--- config.mk ---
export PLATFORM = ihp-sg13g2
export DESIGN_NAME = imem_loader
export DESIGN_NICKNAME = d
export VERILOG_FILES = /design/src/rtl/imem_loader_pkg.sv /design/src/rtl/imem_loader_byte_packer.sv /design/src/rtl/imem_loader.sv
export SDC_FILE = /design/constraint.sdc
export NUM_CORES = 1
export LEC_CHECK = 0
export CAP_MARGIN = 25
export CORE_MARGIN = 35
export CORE_UTILIZATION = 45
export DETAILED_ROUTE_END_ITERATION = 8
export DONT_BUFFER_PORTS = 1
export SYNTH_ARGS = -nofsm -noshare
export SYNTH_HDL_FRONTEND = slang
export SYNTH_SLANG_ARGS = --single-unit
--- constraint.sdc ---
create_clock -name clk -period 4.98 [get_ports clk]
set_input_delay 1.245 -clock clk [delete_from_list [all_inputs] [get_ports clk]]
set_output_delay 1.245 -clock clk [all_outputs]
set_load 0.05 [all_outputs]
--- src/rtl/imem_loader_pkg.sv ---
// Shared types and constants for the instruction-memory loader.
package imem_loader_pkg;

  localparam int unsigned BYTES_PER_WORD = 4;
  localparam int unsigned MAX_WORDS      = 256;

  typedef enum logic [2:0] {
    ST_IDLE,
    ST_LEN_HI,
    ST_LEN_LO,
    ST_DATA,
    ST_WRITE,
    ST_DONE,
    ST_ERR
  } state_e;

endpackage

--- src/rtl/imem_loader_byte_packer.sv ---
// Collects stream bytes MSB-first; the fourth byte completes the word on the fly
// so the loader can register the full word on the same edge it accepts that byte.
module imem_loader_byte_packer
  import imem_loader_pkg::*;
(
  input  logic        clk,
  input  logic        reset,
  input  logic        clr_i,
  input  logic        shift_en_i,
  input  logic [7:0]  data_i,
  output logic [31:0] word_o,
  output logic        word_full_o
);

  localparam int unsigned CNT_W = $clog2(BYTES_PER_WORD);
  localparam int unsigned SR_W  = 8 * (BYTES_PER_WORD - 1);

  logic [CNT_W-1:0] cnt_q;
  logic [SR_W-1:0]  sr_q;

  always_ff @(posedge clk or posedge reset) begin
    if (reset) begin
      cnt_q <= '0;
      sr_q  <= '0;
    end else if (clr_i) begin
      cnt_q <= '0;
      sr_q  <= '0;
    end else if (shift_en_i) begin
      cnt_q <= cnt_q + CNT_W'(1);
      sr_q  <= {sr_q[SR_W-9:0], data_i};
    end
  end

  assign word_o      = {sr_q, data_i};
  assign word_full_o = (cnt_q == CNT_W'(BYTES_PER_WORD - 1));

endmodule

--- src/rtl/imem_loader.sv ---
// Loads a length-prefixed byte stream into instruction memory as big-endian
// words while holding the fetch stage; pulses done or flags a bad length.
module imem_loader #(
  parameter int unsigned ADDR_WIDTH = 10,
  parameter int unsigned MAX_WORDS  = imem_loader_pkg::MAX_WORDS,
  parameter int unsigned LEN_WIDTH  = 16
) (
  input  logic                  clk,
  input  logic                  reset,
  input  logic                  start,
  input  logic [7:0]            rx_data,
  input  logic                  rx_valid,
  output logic                  rx_ready,
  output logic                  mem_we,
  output logic [ADDR_WIDTH-1:0] mem_addr,
  output logic [31:0]           mem_wdata,
  output logic                  cpu_hold,
  output logic                  busy,
  output logic                  done,
  output logic                  error,
  output logic [ADDR_WIDTH-2:0] word_count
);
  import imem_loader_pkg::*;

  localparam int unsigned IDX_W = ADDR_WIDTH - 1;
  localparam int unsigned HI_W  = LEN_WIDTH - 8;

  state_e                state_q, state_d;
  logic [HI_W-1:0]       len_hi_q, len_hi_d;
  logic [LEN_WIDTH-1:0]  len_q, len_d;
  logic [IDX_W-1:0]      idx_q, idx_d;
  logic [IDX_W-1:0]      word_count_q, word_count_d;
  logic                  rx_ready_q, rx_ready_d;
  logic                  mem_we_q, mem_we_d;
  logic [ADDR_WIDTH-1:0] mem_addr_q, mem_addr_d;
  logic [31:0]           mem_wdata_q, mem_wdata_d;
  logic                  cpu_hold_q, cpu_hold_d;
  logic                  busy_q, busy_d;
  logic                  done_q, done_d;
  logic                  error_q, error_d;

  logic                  pk_clr, pk_shift, pk_full;
  logic [31:0]           pk_word;
  logic                  xfer_c;
  logic [LEN_WIDTH-1:0]  len_c;
  logic                  len_bad_c;
  logic                  last_word_c;

  imem_loader_byte_packer u_packer (
    .clk         (clk),
    .reset       (reset),
    .clr_i       (pk_clr),
    .shift_en_i  (pk_shift),
    .data_i      (rx_data),
    .word_o      (pk_word),
    .word_full_o (pk_full)
  );

  assign xfer_c      = rx_valid && rx_ready_q;
  assign len_c       = {len_hi_q, rx_data};
  assign len_bad_c   = (len_c == '0) || (len_c > LEN_WIDTH'(MAX_WORDS));
  assign last_word_c = ((LEN_WIDTH'(idx_q) + LEN_WIDTH'(1)) == len_q);

  // State and registered outputs
  always_ff @(posedge clk or posedge reset) begin
    if (reset) begin
      state_q      <= ST_IDLE;
      len_hi_q     <= '0;
      len_q        <= '0;
      idx_q        <= '0;
      word_count_q <= '0;
      rx_ready_q   <= 1'b0;
      mem_we_q     <= 1'b0;
      mem_addr_q   <= '0;
      mem_wdata_q  <= '0;
      cpu_hold_q   <= 1'b0;
      busy_q       <= 1'b0;
      done_q       <= 1'b0;
      error_q      <= 1'b0;
    end else begin
      state_q      <= state_d;
      len_hi_q     <= len_hi_d;
      len_q        <= len_d;
      idx_q        <= idx_d;
      word_count_q <= word_count_d;
      rx_ready_q   <= rx_ready_d;
      mem_we_q     <= mem_we_d;
      mem_addr_q   <= mem_addr_d;
      mem_wdata_q  <= mem_wdata_d;
      cpu_hold_q   <= cpu_hold_d;
      busy_q       <= busy_d;
      done_q       <= done_d;
      error_q      <= error_d;
    end
  end

  // Next state; output registers are decoded from the next state
  always_comb begin
    state_d      = state_q;
    len_hi_d     = len_hi_q;
    len_d        = len_q;
    idx_d        = idx_q;
    word_count_d = word_count_q;
    mem_addr_d   = mem_addr_q;
    mem_wdata_d  = mem_wdata_q;
    error_d      = error_q;
    pk_clr       = 1'b0;
    pk_shift     = 1'b0;

    case (state_q)
      ST_IDLE, ST_ERR: begin
        if (start) begin
          state_d      = ST_LEN_HI;
          error_d      = 1'b0;
          word_count_d = '0;
          idx_d        = '0;
          pk_clr       = 1'b1;
        end
      end
      ST_LEN_HI: begin
        if (xfer_c) begin
          len_hi_d = HI_W'(rx_data);
          state_d  = ST_LEN_LO;
        end
      end
      ST_LEN_LO: begin
        if (xfer_c) begin
          len_d = len_c;
          if (len_bad_c) begin
            state_d = ST_ERR;
            error_d = 1'b1;
          end else begin
            state_d = ST_DATA;
            pk_clr  = 1'b1;
          end
        end
      end
      ST_DATA: begin
        if (xfer_c) begin
          pk_shift = 1'b1;
          if (pk_full) begin
            state_d     = ST_WRITE;
            mem_addr_d  = {idx_q[ADDR_WIDTH-3:0], 2'b00};
            mem_wdata_d = pk_word;
          end
        end
      end
      ST_WRITE: begin
        idx_d        = idx_q + IDX_W'(1);
        word_count_d = word_count_q + IDX_W'(1);
        state_d      = last_word_c ? ST_DONE : ST_DATA;
      end
      ST_DONE: begin
        state_d = ST_IDLE;
      end
      default: begin
        state_d = ST_IDLE;
      end
    endcase

    rx_ready_d = (state_d == ST_LEN_HI) || (state_d == ST_LEN_LO) || (state_d == ST_DATA);
    cpu_hold_d = rx_ready_d || (state_d == ST_WRITE);
    busy_d     = cpu_hold_d;
    mem_we_d   = (state_d == ST_WRITE);
    done_d     = (state_d == ST_DONE);
  end

  assign rx_ready   = rx_ready_q;
  assign mem_we     = mem_we_q;
  assign mem_addr   = mem_addr_q;
  assign mem_wdata  = mem_wdata_q;
  assign cpu_hold   = cpu_hold_q;
  assign busy       = busy_q;
  assign done       = done_q;
  assign error      = error_q;
  assign word_count = word_count_q;

endmodule

Yosys cells after proc, flatten, opt, wreduce, memory -nomap -nowiden
Index checks and enable logic that the tools add are counted.
- output and inout bits: 57
- flip-flop bits (word level): 116
- input bits: 12
- logic and storage cells: 75
- muxes and demuxes: 25
- eq/ne operators: 15
- reduce and logical (&&, ||, !) cells: 16
- magnitude comparators: 1
- $add $sub $neg: 4
- operator list (cell ; number):
    2-to-1 mux 24 bit ; 2
    case mux 9 bit (2 select lines) ; 2
    2-to-1 mux 3 bit ; 7
    adder 9 x 1 -> 9 bit (second input constant) ; 2
    == test 10 x 16 -> 1 bit ; 1
    greater-than comparator 16 x 9 -> 1 bit (second input constant) ; 1
    logical NOT 16 bit ; 1
    case mux 3 bit (5 select lines) ; 1
    == test 3 x 2 -> 1 bit (second input constant) ; 4
    == test 3 bit (second input constant) ; 4
    adder 9 x 1 -> 10 bit (second input constant) ; 1
    2-to-1 mux 9 bit ; 1
    2-to-1 mux 1 bit ; 8
    == test 3 x 1 -> 1 bit (second input constant) ; 2
    inequality test 2 bit (second input constant) ; 3
    AND reduction 2 bit ; 3
    nonzero test 2 bit ; 3
    logical OR 1 bit ; 4
    2-to-1 mux 2 bit ; 2
    case mux 1 bit (2 select lines) ; 2
    AND reduction 4 bit ; 1
    logical NOT 3 bit ; 1
    AND reduction 3 bit ; 1
    adder 2 x 1 -> 2 bit (second input constant) ; 1
    other kinds (3) ; 3

Depth between registers and ports, before layout
Gate-level depths: netlist of run 1.
- depth in word-level cells: 9
- depth in mapped cells: 9
- gate-level depth less buffers: 6

By module
A second synthesis of run 1 with hierarchy kept.
- cells, all modules: 484
- area total of the unflattened synthesis: 9801.4 sq um
- by module, submodules not included (module ; sequential area each (sq um) ; cells each ; instances ; area each (sq um)):
    imem_loader ; 4409.0 ; 361 ; 1 ; 7593.3
    imem_loader_byte_packer ; 1273.7 ; 123 ; 1 ; 2208.1

Least setup slack after synthesis of run 1
Ideal clock, no wire load.
- path kind: input to register
- start point: input rx_data[2]
- end point: register u_packer.cnt_q[0]
- path slack: 2.777 ns
- data required time: 4.856 ns
- data arrival time: 2.079 ns
- stages: 7
- buffers on the path: 2
- library setup time: 0.124 ns
- cells stage by stage: nor4_1 > and3_1 > o21ai_1 > o21ai_1 > buf_2 > buf_1 > nor2_1
- cells in the longest elaborated chain, start to end: 6
- elaborated cells between the ends (all ways): 8
- those cells by class: order compare: 1; mux: 4; reduce/logical: 3
- RTL lines (element ; RTL line ; RTL):
    from (decl) ; imem_loader.sv:11 ; input logic [7:0] rx_data,
    greater-than comparator 16 x 9 -> 1 bit or logical NOT 16 bit (tied branches) ; imem_loader.sv:61 ; assign len_bad_c = (len_c == '0) || (len_c > LEN_WIDTH'(MAX_WORDS));
    logical OR 1 bit (*) ; imem_loader.sv:61 ;
    2-to-1 mux 1 bit (*) ; imem_loader.sv:129 ; if (len_bad_c) begin
    2-to-1 mux 1 bit (*) ; imem_loader.sv:127 ; if (xfer_c) begin
    case mux 1 bit (2 select lines) (*) ; imem_loader.sv:110 ; case (state_q)
    2-to-1 mux 2 bit or nonzero test 2 bit (tied branches) ; - ;
    to (signal assigned) ; imem_loader_byte_packer.sv:29 ; cnt_q <= cnt_q + CNT_W'(1);
    to (decl) ; imem_loader_byte_packer.sv:18 ; logic [CNT_W-1:0] cnt_q;
Every way passes the cells marked *; elsewhere a longest branch is shown, timed or not.
A chain may end at the register's enable or synchronous reset.

Final worst setup path of run 1
- start point: input rx_data[2]
- end point: register u_packer.sr_q[11]
- cells in the longest elaborated chain, start to end: 6
- elaborated cells between the ends (all ways): 8
- those cells by class: order compare: 1; mux: 4; reduce/logical: 3
- RTL lines (element ; RTL line ; RTL):
    greater-than comparator 16 x 9 -> 1 bit or logical NOT 16 bit (tied branches) ; imem_loader.sv:61 ;
    logical OR 1 bit (*) ; imem_loader.sv:61 ;
    2-to-1 mux 1 bit (*) ; imem_loader.sv:129 ;
    2-to-1 mux 1 bit (*) ; imem_loader.sv:127 ;
    case mux 1 bit (2 select lines) (*) ; imem_loader.sv:110 ;
    2-to-1 mux 24 bit or nonzero test 2 bit (tied branches) ; - ;
    to (signal assigned) ; imem_loader_byte_packer.sv:30 ; sr_q <= {sr_q[SR_W-9:0], data_i};
    to (decl) ; imem_loader_byte_packer.sv:19 ; logic [SR_W-1:0] sr_q;
Marked as above.

==> impl_metrics.toml, run 1 <==
[status]
status = "finished with violations"
violations = "max-fanout violations"

[global_routing]
grt_max_degree = 17
track_usage_pct = 5.047
grt_pass1_wl_um = 26160
antenna_found_initial = 0
grt.overflow.total = 0
grt_pass1_vias = 3624

[critical_path]
timing_worst_setup_path_type = "in -> reg"
startpoint_type = "input port"
endpoint_kind = "register"
cp.required_ns = 5.21
cp_data_arrival_time_ns = 2.66
cp_max_fo = 8

[clock_network]
htree_levels = 5
clk_path_buf_depth = 3
holdBufCountCts = 0
cts_buffers = 49
cts_sinks = 116
cts_resized = 0
cts_setup_buffers = 0
clk_pin_slew_ns = 0.02
clock_latency_ns = 0.36
tritoncts = "done"
cts-root-buf = "buf_8"

[die]
ios = 69
die_h_um = 214.4
die_x_um = 214.4
core_um2 = 20140
die_area_um2 = 45980
row_count = 37
initial_utilization_pct = 46.60
tap_cells = 0

[finish]
layout-drive-gt1-share_pct = 9.981
diodes = 0
layout.nets = 523
area_delta_synth_final_pct = 16.35
stdcell_area_um2 = 10920

[synth]
syn_area_per_cell_um2 = 21.00
synth_top_area_share_pct = 60.55
synth-seq-cells = 116
synth_ff_type = "dfrbpq_1"
netlist_area_um2 = 9386
synth.distinct_cells = 32
yosysTopAreaCell = "dfrbpq_1"
synthTopCellsByArea = "dfrbpq_1 (61%), mux2_1 (13%), nand2_1 (4.9%), a21oi_1 (3.1%), o21ai_1 (2.2%)"
yosys_warnings = 1
syn_inst = 447
yosysSeqAreaShare_pct = 60.55

[route]
wl_per_cell_um = 33.04
via_count = 3435
viasPerCell = 6.593
dr.pass1.iters = 4
route.detailed.drc = 0
drt_iter0_drc = 175
wl_um = 17220
antenna_left = 0

[power_and_ir_drop]
worst_ir_drop_vdd_mv = 2.505
power_density_nw_per_um2 = 348.7
leakagePower_nw = 658.3
intPower_w = 0.002875
power_frac_comb_pct = 11.3
power.share.clock_pct = 34.9
switching_share_pct = 24.50
power_w = 0.003808
power.share.sequential_pct = 53.8
power.switching_w = 0.0009328

[placed_design]
io_buffer_count = 0
dp_hpwl_um = 12830
place_ws_ns = 2.203
dpl_cell_area_um2 = 9351
place.gp.congestion = 0.5118

[timing]
finalCritPeriodShare_pct = 48.69
skew_ns = 0.007075
rsz0062_at_grt = "no"
slew_headroom_pct = 82.90
finalSetupViolations = 0
max_freq_ghz = 0.4124
period_needed_ns = 2.425
worst_slew_pin_slew_ns = 0.4287
whs_ns = 0.2976
layout_setup_ws_ns = 2.555
tns_ns = 0
drv_fanout = 1
final_hold_viol_count = 0
slew_viol_final = 0

[worst_hold_path]
min_path_type = "reg -> reg"

[run]
timing.max_cap.violations = 0
## area by class of cell
cell class / count / area, um2
Fill cell: 1034 / 9219
Sequential cell: 116 / 5683
Multi-Input combinational cell: 291 / 3295
Clock buffer: 49 / 1504
Timing Repair Buffer: 45 / 326.6
Clock inverter: 12 / 65.32
Inverter: 6 / 32.66
Tie cell: 2 / 14.52
## cells by family after synthesis
family          after synthesis  share of synthesized area (%)
compound gates               66                          6.764
mux                          66                          12.78
buf+inv                      39                          4.272
simple gates                143                          13.09
other cells                   1                        0.07733
flops                       116                          60.55
xor+xnor                     16                          2.474
## worst max-delay path, cell delays in order
cell	delay, ns
nor4_1	0.26
and3_1	0.19
o21ai_1	0.10
o21ai_1	0.35
buf_1	0.24
buf_1	0.20
a21oi_1	0.07
## Yosys cell counts, types with 7 or more instances
| library cell | count |
|---|---|
| xor2_1 | 9 |
| nor2_1 | 19 |
| a21oi_1 | 32 |
| mux2_1 | 65 |
| nor3_1 | 9 |
| xnor2_1 | 7 |
| nand2_1 | 64 |
| nand3_1 | 9 |
| buf_1 | 22 |
| dfrbpq_1 | 116 |
| o21ai_1 | 23 |
## final timing paths
path,start,to,slack [ns],depth (start not counted)
min reg2reg,u_packer.sr_q[18],u_packer.sr_q[18],0.30,2
max,rx_data[2],u_packer.sr_q[11],2.56,7
min,u_packer.sr_q[18],u_packer.sr_q[18],0.30,2
min in group asynchronous,reset,u_packer.sr_q[0],1.18,1
max reg2reg,state_q[1],u_packer.sr_q[11],3.03,7
max in group asynchronous,reset,mem_wdata[12],2.93,5
## stage by stage
step	utilization [%]	instances
after detailed placement	46.43	460
after global routing	54.23	521
after global placement	46.43	460
final	54.23	521
after CTS	54.23	521
after floorplan	-	448
## power groups by stage
stage / Sequential, W / Clock (W) / Combinational [W]
global placement: 0.00207 / 0 / 0.000419
CTS: 0.00207 / 0.00134 / 0.000432
floorplan: 0.00198 / 0 / 0.000390
global route: 0.00209 / 0.00139 / 0.000479
detailed placement: 0.00207 / 0 / 0.000428
finish: 0.00205 / 0.00133 / 0.000432
## flip-flops by register name, summed over array words and instances, names as in the netlist
signal	cells
len_q	16
word_count	9
len_hi_q	8
busy	1
u_packer.cnt_q	2
mem_we	1
done	1
u_packer.sr_q	24
state_q	3
idx_q	9
rx_ready	1
error	1
mem_wdata	32
mem_addr	8
## layer usage
metal,track usage [%],wire length (um)
Metal3,8.333,7862
Metal4,0,118
Metal5,0,0
Metal2,12.25,9234
## placed cells by master, fill, tap and decap left out, types with 7 or more instances in the layout
| master | netlist | layout |
|---|---|---|
| buf_16 | 0 | 16 |
| nor2_1 | 19 | 19 |
| mux2_1 | 65 | 65 |
| nor3_1 | 9 | 9 |
| nand2_1 | 64 | 64 |
| xor2_1 | 9 | 9 |
| buf_1 | 22 | 45 |
| xnor2_1 | 7 | 7 |
| buf_8 | 6 | 33 |
| nand3_1 | 9 | 9 |
| inv_1 | 6 | 18 |
| dfrbpq_1 | 116 | 116 |
| a21oi_1 | 32 | 32 |
| o21ai_1 | 23 | 23 |
No activity file was read; power rests on OpenSTA's default activity.
==> run 2: changes to the inputs <==
==> constraint.sdc (replaced) <==
create_clock -name clk -period 2.35 [get_ports clk]
set_input_delay 0.5875 -clock clk [delete_from_list [all_inputs] [get_ports clk]]
set_output_delay 0.5875 -clock clk [all_outputs]
set_load 0.05 [all_outputs]
==> run 2 against run 1 <==
Against the previous run:
- final cell count is 0.38% higher
- the run still ends with max-fanout violations unresolved
- critical endpoint is now mem_wdata[1]
- total power is 110% higher
- largest cell class unchanged
- sequential power is 110% higher
- worst hold slack worse by 0.0030 ns
- setup slack worse by 1.9 ns
- routed wire length is 0.94% higher
- critical path type is now reg -> reg
==> impl_metrics.toml, run 2 (synthesized netlist as in run 1, its figures left out) <==
[status]
status = "finished with violations"
violations = "max-fanout violations"

[power_and_ir_drop]
power.switching_w = 0.001984
power_frac_comb_pct = 11.4
intPower_w = 0.006098
leakagePower_nw = 654.8
switching_share_pct = 24.54
worst_ir_drop_vdd_mv = 5.933
power_density_nw_per_um2 = 738.8
power.share.clock_pct = 34.8
power.share.sequential_pct = 53.8

[clock_network]
htree_levels = 5
clk_pin_slew_ns = 0.02
clock_latency_ns = 0.36
clk_path_buf_depth = 3
cts_resized = 0
cts-root-buf = "buf_8"
cts_buffers = 49
cts_setup_buffers = 0
tritoncts = "done"
holdBufCountCts = 0
cts_sinks = 116

[timing]
skew_ns = 0.005264
slew_headroom_pct = 79.27
max_freq_ghz = 0.5732
whs_ns = 0.2947
slew_viol_final = 0
tns_ns = 0
drv_fanout = 1
finalSetupViolations = 0
period_needed_ns = 1.745
worst_slew_pin_slew_ns = 0.5197
final_hold_viol_count = 0
finalCritPeriodShare_pct = 74.24
rsz0062_at_grt = "no"

[finish]
final_cell_mix = "dfrbpq_1 (116), mux2_1 (65), nand2_1 (64)"
layout-drive-gt1-share_pct = 10.52
final_cells = 523
diodes = 0
final_common_cell = "dfrbpq_1"
largest_reg_flops = 32
layout.nets = 525
area_delta_synth_final_pct = 16.57

[die]
die_area_um2 = 45980
tap_cells = 0
die_h_um = 214.4
die_x_um = 214.4
initial_utilization_pct = 46.60
row_count = 37
core_um2 = 20140
ios = 69

[route]
wl_um = 17380
viasPerCell = 6.688
wl_per_cell_um = 33.22
dr.pass1.iters = 4
antenna_left = 0
via_count = 3498
drt_iter0_drc = 184
route.detailed.drc = 0

[critical_path]
endpoint_kind = "register"
timing_worst_setup_path_type = "reg -> reg"
startpoint_type = "register"
cp_data_arrival_time_ns = 1.98
cp_max_fo = 8
cp.required_ns = 2.59

[global_routing]
grt_max_degree = 17
grt_pass1_wl_um = 26330
grt.overflow.total = 0
grt_pass1_vias = 3629
antenna_found_initial = 0
track_usage_pct = 5.144

[placed_design]
place.gp.congestion = 0.5098
dp_hpwl_um = 12950
dp_cells = 462
io_buffer_count = 0

[run]
timing.max_cap.violations = 0

[worst_hold_path]
min_path_type = "reg -> reg"
[run 2: changes by cell type in the layout (fill, tap and decap cells not counted)]
cell   delta
inv_1     -1
buf_2     +2
inv_2     +1
[run 2: area by class of cell]
type / instances / area (um2)
Inverter: 6 / 34.47
Sequential cell: 116 / 5683
Timing Repair Buffer: 47 / 344.7
Multi-Input combinational cell: 291 / 3295
Clock buffer: 49 / 1504
Clock inverter: 12 / 65.32
Fill cell: 1062 / 9199
Tie cell: 2 / 14.52
[run 2: power groups by stage]
stage	logic, W	clock network, W	registers (W)
final	0.000921	0.00281	0.00435
after detailed placement	0.000911	0	0.00440
after floorplan	0.000826	0	0.00419
after CTS	0.000925	0.00283	0.00439
after global placement	0.000886	0	0.00439
after global routing	0.00102	0.00294	0.00444
[run 2: routing by layer]
metal | vias to the layer above | routed length (um) | global-route usage [%]
Metal5 | - | 0 | 0
Metal1 | 1782 | - | -
Metal2 | 1659 | 9023 | 12.52
Metal3 | 57 | 8056 | 8.461
Metal4 | 0 | 296 | 0
[run 2: path summary, 6_finish.rpt]
path	start	endpoint	slack [ns]	cells after the start
min in group asynchronous	reset	len_q[9]	0.55	2
worst min register to register	u_packer.sr_q[23]	u_packer.sr_q[23]	0.29	2
worst min-delay path	u_packer.sr_q[23]	u_packer.sr_q[23]	0.29	2
max in group asynchronous	reset	word_count[7]	1.35	4
worst max-delay path	rx_ready	mem_wdata[1]	0.61	4
worst max register to register	rx_ready	mem_wdata[1]	0.61	4
[run 2: stage by stage]
| stage | worst slack [ns] | utilization [%] | power (W) | instance area [um2] |
|---|---|---|---|---|
| after detailed placement | 0.4018 | 46.53 | 0.005311 | 9371 |
| after floorplan | 0.5378 | - | 0.005016 | 9395 |
| after CTS | 0.5340 | 54.32 | 0.008142 | 10940 |
| after global placement | 0.4537 | 46.53 | 0.005278 | 9371 |
| after global routing | 0.4996 | 54.32 | 0.008397 | 10940 |
| final | 0.6054 | 54.32 | 0.008083 | 10940 |
[run 2: worst max-delay path: stages, from the launching register on]
cell and delay (ns):
dfrbpq_1 0.37, and4_1 0.29, nand3_1 0.46, buf_1 0.31
mux2_1 0.18
==> run 3: changes to the inputs <==
==> constraint.sdc (replaced) <==
create_clock -name clk -period 1.4 [get_ports clk]
set_input_delay 0.35 -clock clk [delete_from_list [all_inputs] [get_ports clk]]
set_output_delay 0.35 -clock clk [all_outputs]
set_load 0.05 [all_outputs]
==> run 3 against run 2 <==
Against the previous run:
- the flow still finishes with violations (max-fanout violations)
- die area is the same
- first-iteration DRC count shrank 14%
- final area grew 3.1%
- final cell count grew 6.1%
- fmax grew 31%
- combinational power grew 92%
- routed wire length grew 3.3%
- utilization grew 1.7 points
- critical path depth grew 3
- largest cell class unchanged
- largest power group unchanged
- highest routed layer unchanged
==> impl_metrics.toml, run 3 (synthesized netlist as in run 1, its figures left out) <==
[critical_path]
slowest_stage = "and4_2"
timing_worst_setup_path_type = "reg -> reg"
cp_top_family = "simple AND/OR/NAND/NOR gates"
crit_start = "idx_q[3]"
r2r-start = "idx_q[3]"
startpoint_type = "register"
path_buf_inv = 1
crit_chain = "and4_2 -> and3_1 -> xnor2_1 -> nand4_1 -> buf_2 -> nor4_2 -> nand2b_1"
max_stage_delay_ns = 0.23
cp.required_ns = 1.64
cp_data_arrival_time_ns = 1.57
endpoint_kind = "register"
cp_max_fo = 5

[finish]
layout.nets = 557
layout-drive-gt1-share_pct = 13.69
final_cells = 555
n_fill_cell = 1002
area_delta_synth_final_pct = 20.12
diodes = 0
largest_reg_flops = 32
stdcell_area_um2 = 11270
multi_input_area_um2 = 3308
final_common_cell = "dfrbpq_1"
final_cell_mix = "dfrbpq_1 (116), mux2_1 (65), nand2_1 (64)"
final-seq-area_um2 = 5683

[power_and_ir_drop]
worst_ir_drop_vdd_mv = 9.184
leakagePower_nw = 648.3
switching_share_pct = 24.66
power_w = 0.01371
intPower_w = 0.01033
power.share.clock_pct = 34.6
power_frac_comb_pct = 12.9
power.switching_w = 0.003381
power_density_nw_per_um2 = 1216
power.share.sequential_pct = 52.5

[clock_network]
clk_path_buf_depth = 3
clock_latency_ns = 0.36
htree_levels = 5
cts_sinks = 116
cts-root-buf = "buf_8"
tritoncts = "done"
cts_buffers = 49
clk_pin_slew_ns = 0.02
holdBufCountCts = 0

[timing]
period_needed_ns = 1.334
max_freq_ghz = 0.7494
finalCritPeriodShare_pct = 95.32
final_hold_viol_count = 0
slew_headroom_pct = 81.90
skew_ns = 0.005860
worst_slew_pin_slew_ns = 0.4537
slew_viol_final = 0
drv_fanout = 1
finalSetupViolations = 0
tns_ns = 0
rsz0062_at_grt = "no"
layout_setup_ws_ns = 0.06558

[run]
timing.max_cap.violations = 0

[die]
initial_utilization_pct = 46.60
row_count = 37
ios = 69
tap_cells = 0
die_h_um = 214.4
core_um2 = 20140
die_x_um = 214.4
die_area_um2 = 45980

[global_routing]
grt_pass1_wl_um = 27270
track_usage_pct = 5.269
antenna_found_initial = 0
grt.overflow.total = 0
grt_max_degree = 17
grt_pass1_vias = 3758

[route]
dr.pass1.iters = 4
route.metal3.wl_um = 7965
wl_metal2_um = 9726
wl_per_cell_um = 32.33
viasPerCell = 6.447
antenna_left = 0
drt_iter0_drc = 158
via_count = 3578
route.detailed.drc = 0
routed-wl-metal4_um = 252
wl_um = 17940

[status]
status = "finished with violations"
violations = "max-fanout violations"

[placed_design]
dp_cells = 491
place_ws_ns = -0.03810
dp_hpwl_um = 13350
place.gp.congestion = 0.5137
io_buffer_count = 0
dpl_cell_area_um2 = 9667

[worst_hold_path]
min_path_type = "in -> reg"
worstHoldStart = "rx_data[3]"
-- run 3: changes by cell type in the layout (fill, tap and decap cells not counted), sizes merged --
cell / before / now
buf: 96 / 128
-- run 3: repair_timing --
item                                    CTS  global route
gates resized for setup                   0             3
endpoints found under the setup margin    0            21
setup buffers                             0             3
-- run 3: power by group through the flow --
stage | Combinational (W) | Clock, W | Sequential [W]
6_report | 0.00177 | 0.00474 | 0.00720
5_1_grt | 0.00196 | 0.00496 | 0.00734
4_1_cts | 0.00177 | 0.00477 | 0.00725
3_5_place_dp | 0.00175 | 0 | 0.00728
3_3_place_gp | 0.00171 | 0 | 0.00726
2_1_floorplan | 0.00139 | 0 | 0.00703
-- run 3: worst reg2reg max path, stage delays in order (launching register included) --
cell and delay (ns):
dfrbpq_1 0.18, and4_2 0.23, and3_1 0.16, xnor2_1 0.11, nand4_1 0.10, buf_2 0.11, nor4_2 0.21, nand2b_1 0.12
-- run 3: final cells by class --
type	instances	share of cell area, %
multi-input cells	291	29.34
inverters	6	0.3379
flip-flops and latches	116	50.40
repair buffers	79	5.874
clock buffers	49	13.34
tie cells	2	0.1287
clock inverters	12	0.5793
-- run 3: worst paths after layout --
check | to | slack [ns] | cells after the start
worst max-delay path | state_q[2] | 0.07 | 7
worst min-delay path | u_packer.sr_q[3] | 0.1 | 2
worst max register to register | state_q[2] | 0.07 | 7
worst min register to register | u_packer.sr_q[22] | 0.29 | 2
max in group asynchronous | mem_wdata[27] | 0.76 | 3
min in group asynchronous | idx_q[4] | 0.26 | 2
-- run 3: per-layer routing --
layer   track usage [%]  vias to the layer above  part of all wire, %
Metal1                -                     1847                    -
Metal2            13.13                     1679                   54
Metal3            8.424                       52                   44
Metal4                0                        0                  1.4
Metal5                0                        -                    0
-- run 3: metrics by stage --
step	hold slack, ns	util, %
floorplan	0.2732	-
global placement	0.2848	48.00
detailed placement	0.2876	48.00
CTS	0.08219	55.79
global route	0.07874	55.98
finish	0.09716	55.98
